--- src/rtl/pea_pkg.sv ---
// Shared encodings and limits for the polynomial evaluation accelerator.
// Latency: none (types and constants only).
// Backpressure: none (types and constants only).
package pea_pkg;

    localparam int NUM_SLOTS = 4;
    localparam int MAX_N     = 10;
    localparam int MAX_B     = 31;

    // Firing modes selected by next_mode_in
    typedef enum logic [1:0] {
        NM_SETUP  = 2'd0,
        NM_INSTR  = 2'd1,
        NM_OUTPUT = 2'd2,
        NM_NOP    = 2'd3
    } next_mode_t;

    // Opcodes; OP_BAD is what mode reports for any opcode above OP_RST
    typedef enum logic [2:0] {
        OP_STP = 3'd0,
        OP_EVP = 3'd1,
        OP_EVB = 3'd2,
        OP_RST = 3'd3,
        OP_BAD = 3'd7
    } opcode_t;

    typedef enum logic [2:0] {
        ST_OK      = 3'd0,
        ST_NO_SLOT = 3'd1,
        ST_BAD_OP  = 3'd2,
        ST_BIG_N   = 3'd3,
        ST_ZERO_B  = 3'd4
    } status_t;

    // Command word layout: [15:14] reserved, [13:9] b, [8:5] N, [4:3] slot, [2:0] opcode
    typedef struct packed {
        logic [1:0] rsvd;
        logic [4:0] b;
        logic [3:0] n;
        logic [1:0] slot;
        logic [2:0] op;
    } cmd_t;

    // Map raw opcode to the reported mode; anything past RST collapses to 7
    function automatic logic [2:0] decode_mode(input logic [2:0] op);
        return (op <= 3'd3) ? op : 3'd7;
    endfunction

endpackage

--- src/rtl/pea_horner_mac.sv ---
// Horner multiply-accumulate: acc <= acc*x + c, 32-bit wrapping, signed 16-bit operands.
// Latency: acc_nxt is combinational; acc updates on the clock edge when en is high.
// Backpressure: none; clr and en are driven by the sequencer every cycle.
module pea_horner_mac
    import pea_pkg::*;
(
    input  logic        clk,
    input  logic        rst,
    input  logic        clr,
    input  logic        en,
    input  logic [15:0] x,
    input  logic [15:0] c,
    output logic [31:0] acc_nxt
);

    logic [31:0] acc;
    logic [31:0] x_ext;
    logic [31:0] c_ext;

    assign x_ext   = {{16{x[15]}}, x};
    assign c_ext   = {{16{c[15]}}, c};
    // Low 32 bits of the product are identical for signed and unsigned operands
    assign acc_nxt = acc * x_ext + c_ext;

    // Accumulator: cleared before each new x, advanced on every MAC cycle
    always_ff @(posedge clk or negedge rst) begin
        if (!rst) begin
            acc <= 32'd0;
        end else if (clr) begin
            acc <= 32'd0;
        end else if (en) begin
            acc <= acc_nxt;
        end
    end

endmodule

--- src/rtl/pea_top_module_1.sv ---
// PEA invoke/datapath core: decodes commands, stores polynomials, evaluates by Horner's rule.
// Latency: SETUP FC 2 cycles after invoke; STP N+2; EVP/EVB b*(deg+2)+1; OUTPUT result_count+1.
// Backpressure: none internally; the enable block only invokes once FIFO occupancy/space suffice.
module pea_top_module_1
    import pea_pkg::*;
(
    input  logic        clk,
    input  logic        rst,
    input  logic [15:0] command_in,
    input  logic [15:0] data_in,
    input  logic        invoke,
    input  logic [1:0]  next_mode_in,
    output logic        rd_in_command,
    output logic        rd_in_data,
    output logic        FC,
    output logic        wr_out,
    output logic [31:0] data_out_result,
    output logic [31:0] data_out_status,
    output logic [2:0]  mode,
    output logic [4:0]  b,
    output logic [3:0]  N
);

    typedef enum logic [2:0] {
        S_IDLE  = 3'd0,
        S_FETCH = 3'd1,
        S_LOAD  = 3'd2,
        S_EVAL  = 3'd3,
        S_EMIT  = 3'd4,
        S_DONE  = 3'd5
    } state_t;

    state_t        state;
    state_t        state_nxt;

    cmd_t          cmd_w;
    logic          cmd_unused;
    status_t       setup_status;
    status_t       status_q;
    logic [1:0]    slot_q;

    logic [NUM_SLOTS-1:0] slot_vld;
    logic [3:0]    slot_deg [NUM_SLOTS];
    logic [15:0]   coef     [NUM_SLOTS][MAX_N+1];
    logic [31:0]   res_buf  [MAX_B];

    logic [15:0]   x_q;
    logic [3:0]    cnt;        // coefficient index: load position or Horner step
    logic [4:0]    xcnt;       // x index during EVAL, entry index during EMIT
    logic          mac_phase;  // 0: pop x, 1: MAC steps

    logic [4:0]    res_cnt;
    logic          eval_ok;
    logic          last_x;
    logic          clr_slots;
    logic          mac_clr;
    logic          mac_en;
    logic [31:0]   acc_nxt;

    assign cmd_w      = cmd_t'(command_in);
    assign cmd_unused = ^cmd_w.rsvd;

    assign eval_ok = (status_q == ST_OK) && ((mode == OP_EVP) || (mode == OP_EVB));
    assign res_cnt = ((mode == OP_EVB) && (status_q == ST_OK)) ? b : 5'd1;
    assign last_x  = (xcnt == res_cnt - 5'd1);

    assign data_out_result = (wr_out && eval_ok) ? res_buf[xcnt] : 32'd0;
    assign data_out_status = wr_out ? {29'd0, status_q} : 32'd0;

    // Error classification of the command at the FIFO head, using current slot validity
    always_comb begin
        setup_status = ST_OK;
        case (cmd_w.op)
            OP_STP: if (cmd_w.n > 4'(MAX_N)) setup_status = ST_BIG_N;
            OP_EVP: if (!slot_vld[cmd_w.slot]) setup_status = ST_NO_SLOT;
            OP_EVB: begin
                if (!slot_vld[cmd_w.slot])  setup_status = ST_NO_SLOT;
                else if (cmd_w.b == 5'd0)   setup_status = ST_ZERO_B;
            end
            OP_RST: setup_status = ST_OK;
            default: setup_status = ST_BAD_OP;
        endcase
    end

    // Firing sequencer: next state and one-cycle strobes
    always_comb begin
        state_nxt     = state;
        rd_in_command = 1'b0;
        rd_in_data    = 1'b0;
        wr_out        = 1'b0;
        FC            = 1'b0;
        mac_clr       = 1'b0;
        mac_en        = 1'b0;
        clr_slots     = 1'b0;
        case (state)
            S_IDLE: begin
                if (invoke) begin
                    case (next_mode_in)
                        NM_SETUP:  state_nxt = S_FETCH;
                        NM_INSTR: begin
                            if (status_q != ST_OK) begin
                                state_nxt = S_DONE;
                            end else begin
                                case (mode)
                                    OP_STP:         state_nxt = S_LOAD;
                                    OP_EVP, OP_EVB: state_nxt = S_EVAL;
                                    OP_RST: begin
                                        clr_slots = 1'b1;
                                        state_nxt = S_DONE;
                                    end
                                    default:        state_nxt = S_DONE;
                                endcase
                            end
                        end
                        NM_OUTPUT: state_nxt = S_EMIT;
                        default:   state_nxt = S_DONE;
                    endcase
                end
            end
            S_FETCH: begin
                rd_in_command = 1'b1;
                state_nxt     = S_DONE;
            end
            S_LOAD: begin
                rd_in_data = 1'b1;
                if (cnt == 4'd0) state_nxt = S_DONE;
            end
            S_EVAL: begin
                if (!mac_phase) begin
                    rd_in_data = 1'b1;
                    mac_clr    = 1'b1;
                end else begin
                    mac_en = 1'b1;
                    if ((cnt == 4'd0) && last_x) state_nxt = S_DONE;
                end
            end
            S_EMIT: begin
                wr_out = 1'b1;
                if (last_x) state_nxt = S_DONE;
            end
            S_DONE: begin
                FC        = 1'b1;
                state_nxt = S_IDLE;
            end
            default: state_nxt = S_IDLE;
        endcase
    end

    // State register; reset aborts any firing in progress
    always_ff @(posedge clk or negedge rst) begin
        if (!rst) state <= S_IDLE;
        else      state <= state_nxt;
    end

    // Latch and decode the popped command
    always_ff @(posedge clk or negedge rst) begin
        if (!rst) begin
            mode     <= 3'd0;
            b        <= 5'd0;
            N        <= 4'd0;
            slot_q   <= 2'd0;
            status_q <= ST_OK;
        end else if (state == S_FETCH) begin
            mode     <= decode_mode(cmd_w.op);
            b        <= cmd_w.b;
            N        <= cmd_w.n;
            slot_q   <= cmd_w.slot;
            status_q <= setup_status;
        end
    end

    // Slot valid bits and stored degree
    always_ff @(posedge clk or negedge rst) begin
        if (!rst) begin
            slot_vld <= '0;
            for (int i = 0; i < NUM_SLOTS; i++) slot_deg[i] <= 4'd0;
        end else if (clr_slots) begin
            slot_vld <= '0;
        end else if ((state == S_LOAD) && (cnt == 4'd0)) begin
            slot_vld[slot_q] <= 1'b1;
            slot_deg[slot_q] <= N;
        end
    end

    // Load/step/entry counters and the current x
    always_ff @(posedge clk or negedge rst) begin
        if (!rst) begin
            cnt       <= 4'd0;
            xcnt      <= 5'd0;
            mac_phase <= 1'b0;
            x_q       <= 16'd0;
        end else begin
            case (state)
                S_IDLE: begin
                    if (invoke) begin
                        cnt       <= N;
                        xcnt      <= 5'd0;
                        mac_phase <= 1'b0;
                    end
                end
                S_LOAD: cnt <= cnt - 4'd1;
                S_EVAL: begin
                    if (!mac_phase) begin
                        x_q       <= data_in;
                        cnt       <= slot_deg[slot_q];
                        mac_phase <= 1'b1;
                    end else if (cnt == 4'd0) begin
                        xcnt      <= xcnt + 5'd1;
                        mac_phase <= 1'b0;
                    end else begin
                        cnt <= cnt - 4'd1;
                    end
                end
                S_EMIT: xcnt <= xcnt + 5'd1;
                default: ;
            endcase
        end
    end

    // Coefficient store (first word popped is c_N) and result buffer
    always_ff @(posedge clk) begin
        if (state == S_LOAD) coef[slot_q][cnt] <= data_in;
        if ((state == S_EVAL) && mac_phase && (cnt == 4'd0)) res_buf[xcnt] <= acc_nxt;
    end

    pea_horner_mac u_mac (
        .clk     (clk),
        .rst     (rst),
        .clr     (mac_clr),
        .en      (mac_en),
        .x       (x_q),
        .c       (coef[slot_q][cnt]),
        .acc_nxt (acc_nxt)
    );

endmodule

--- config.mk ---
export PLATFORM = asap7
export DESIGN_NAME = pea_top_module_1
export DESIGN_NICKNAME = d
export VERILOG_FILES = /design/src/rtl/pea_pkg.sv /design/src/rtl/pea_horner_mac.sv /design/src/rtl/pea_top_module_1.sv
export SDC_FILE = /design/constraint.sdc
export NUM_CORES = 2
export LEC_CHECK = 0
export ABC_AREA = 1
export BUFFER_PORTS_ARGS = -buffer_cell BUFx4_ASAP7_75t_R
export CAP_MARGIN = 20
export CORE_MARGIN = 1.2
export CORE_UTILIZATION = 57
export CORNER = WC
export CTS_CLUSTER_SIZE = 10
export DETAILED_ROUTE_END_ITERATION = 8
export MAX_ROUTING_LAYER = M5
export PLACE_DENSITY = 0.82
export SLEW_MARGIN = 20
export SYNTH_ARGS = -nofsm -noshare
export SYNTH_HDL_FRONTEND = slang
export SYNTH_SLANG_ARGS = --single-unit
export TNS_END_PERCENT = 50
--- constraint.sdc ---
# times in ps, capacitances in fF
create_clock -name clk -period 4500 [get_ports clk]
set_input_delay 675 -clock clk [delete_from_list [all_inputs] [get_ports clk]]
set_output_delay 675 -clock clk [all_outputs]
set_load 1 [all_outputs]
==> summary.txt <==
Routing
  • Mean routed wirelength per cell: 2.65 um
  • Vias: 90,700
  • DRT iter0 DRCs: 2,401
  • DRC viols: 0
  • M2 WL: 9600 um
  • DR WL M4: 3840 um
  • DR pass1 iterations: 7
  • Total routed wirelength: 29,900 um
  • M3 WL: 15,400 um
  • Via density per instance: 8.05
  • Routed Antenna Nets: 0

Floorplanning
  • Die W: 51.2 um
  • Core ar.: 2370 um2
  • I/O Pins: 117
  • Initial Utilization: 57.3%
  • Cell Rows: 180
  • Die height: 51.2 um
  • DIE AREA: 2620 um2

Setup path
  • WP data required: 4635 ps
  • Flop2flop setup slack: 2275 ps
  • Critical path type: register to register
  • CP max FO: 64
  • CP max stage cell: DFFASRHQNx1
  • Setup crit end kind: register
  • CP max stage delay: 153 ps
  • Worst path arrival time: 2360 ps
  • Crit path launch type: register

Synthesis
  • Synthesized area: 1360 um2
  • Synth Instances: 11,000
  • Synthesis Warnings: 1
  • Post-synth ARST share: 5.46%
  • Main synth FF type: DFFHQNx1
  • Sequential fraction of the synthesis area: 39.1%
  • Synth cell types: 47
  • Synth Register Bits: 1,794
  • Mean area per synthesized cell: 0.123 um2

Pwr
  • Cell area power density: 1010 nW/um2
  • Worst IR Drop VDD: 0.724 mV
  • P_leak: 18,200 nW

Timing
  • Max frequency: 449 MHz
  • Max-slew violation count: 12
  • Final TNS setup: 0 ps
  • Min Hold Slack: 78.1 ps
  • Worst slew pin tran: 327 ps
  • Final worst-path cycle share: 49.5%
  • Final setup viols: 0
  • RSZ-0062 raised after global routing: no
  • Skew final: 26.4 ps
  • Hold Vio Cnt, Final: 0
  • Final Worst Setup Slack: 2275 ps
  • Worst slew margin: -2.14%
  • Post-layout min period: 2225 ps

Clocking
  • Clock root buffer master: BUFx16f
  • CTS tree: done
  • CTS buffer count: 197
  • Reg clk slew, reported paths: 16 ps
  • Clock Latency Late Sink: 169 ps
  • Post-CTS Setup Inserts: 0
  • CTS hold repair buffers: 0
  • H-tree depth: 4
  • Post-cts sizing count: 0
  • Clock Path Buffers: 3
  • Clock sinks: 1,794

Global route
  • M3 usage: 29.5%
  • M4 global-route usage: 3.06%
  • GR peak layer: M3
  • M2 Track Usage GR: 29.4%
  • GRT Total Usage: 17.5%
  • Vias in the first global route: 85,200
  • Largest net degree at the start of global routing: 101
  • GR Overflow Total: 0
  • First-pass GRT wire length: 45,600 um

Cells and area
  • Share of cells above drive strength 1: 12.0%
  • Ant. Diodes: 0
  • Area delta synth->final: 6.05%
  • Final Util: 60.8%
  • Non-Filler Instances: 11,300
  • Fin nets: 11,200
  • Most frequent cells in the layout: INVx1, NOR2x1, DFFHQNx1

Outcome
  • Outcome: finished, violations left
  • Failing checks: max-slew violations

Placement
  • Final GP Congestion: 0.672
  • DP Worst Slack: 2334 ps
  • Detailed placer's ending HPWL: 19,600 um
  • Dpl cells: 11,000
  • Port Buffers: 85

Hold path
  • Hold Path Class: register to register

Job
  • Max Cap Violations: 0
==> area by class of cell <==
class	instances	area, um2
Timing Repair Buffer	367	36.5
Sequential cell	1794	532
Inverter	2033	89.7
Fill cell	10600	929
Clock inverter	13	5.76
Tap cell	451	13.2
Multi-Input combinational cell	6266	670
Clock buffer	221	88.5
Tie cell	127	5.55
==> routing by layer <==
metal	part of all wire, %	vias to the layer above
M4	13	643
M3	52	6275
M6	0	0
M5	3.4	0
M7	0	-
M1	-	33600
M2	32	50200
==> per-stage QoR <==
| stage | area, um2 | total power (W) |
|---|---|---|
| floorplan | 1360 | 0.000872 |
| global placement | 1340 | 0.000935 |
| detailed placement | 1340 | 0.000941 |
| CTS | 1430 | 0.00144 |
| global route | 1440 | 0.00149 |
| finish | 1440 | 0.00145 |
==> sequential cells by signal, summed over array words and instances, names as in the netlist <==
name	flops
N	4
b	5
cnt	4
coef	704
mac_phase	1
mode	3
res_buf	992
slot_deg	16
slot_q	2
slot_vld	4
state	3
status_q	3
u_mac.acc	32
x_q	16
xcnt	5
==> final timing paths <==
check                                start               to  cells after the start
min in group asynchronous              rst    u_mac.acc[29]                      1
max                              slot_q[0]  res_buf[21][27]                     30
min                        res_buf[30][21]  res_buf[30][21]                      1
max reg2reg                      slot_q[0]  res_buf[21][27]                     30
min reg2reg                res_buf[30][21]  res_buf[30][21]                      1
max in group asynchronous              rst             b[0]                      2
==> report_power, final <==
part,switching [W],total [W],internal (W)
logic,0.000365,0.000544,0.000168
registers,0.0000127,0.000397,0.000379
clock network,0.000154,0.000511,0.000355
total,0.000531,0.00145,0.000902
==> Yosys cell counts, drive strengths merged, types with 151 or more instances <==
cell	instances	area, um2
OAI22	151	22.0
NAND2	418	36.7
AO21	1431	125
AOI21	224	26.1
AO221	349	50.9
AO22	367	48.2
BUF	914	67.8
OA21	381	38.9
NOR2	2009	176
FA	328	67.0
DFFHQN	1696	495
INV	2033	89.2
==> critical path: cells and delay by family (launching register included) <==
kind	cells	cell delay (ps)
DFF	1	153
xor gates and xnor gates	2	177
AOI/OAI and AO/OA	7	321
buffers and inverters	10	738
adders and majority gates	4	324
and+or+nand+nor	7	351
==> cell families after synthesis <==
kind of cell             share of synthesized area [%]
other                                          0.00644
adder cells (fa/ha/maj)                           4.94
AND/OR/NAND/NOR                                   17.2
buffers and inverters                             11.6
AO/OA/AOI/OAI                                     25.3
XOR/XNOR                                          1.82
flip-flops                                        39.1
No activity file was read; power rests on OpenSTA's default activity.
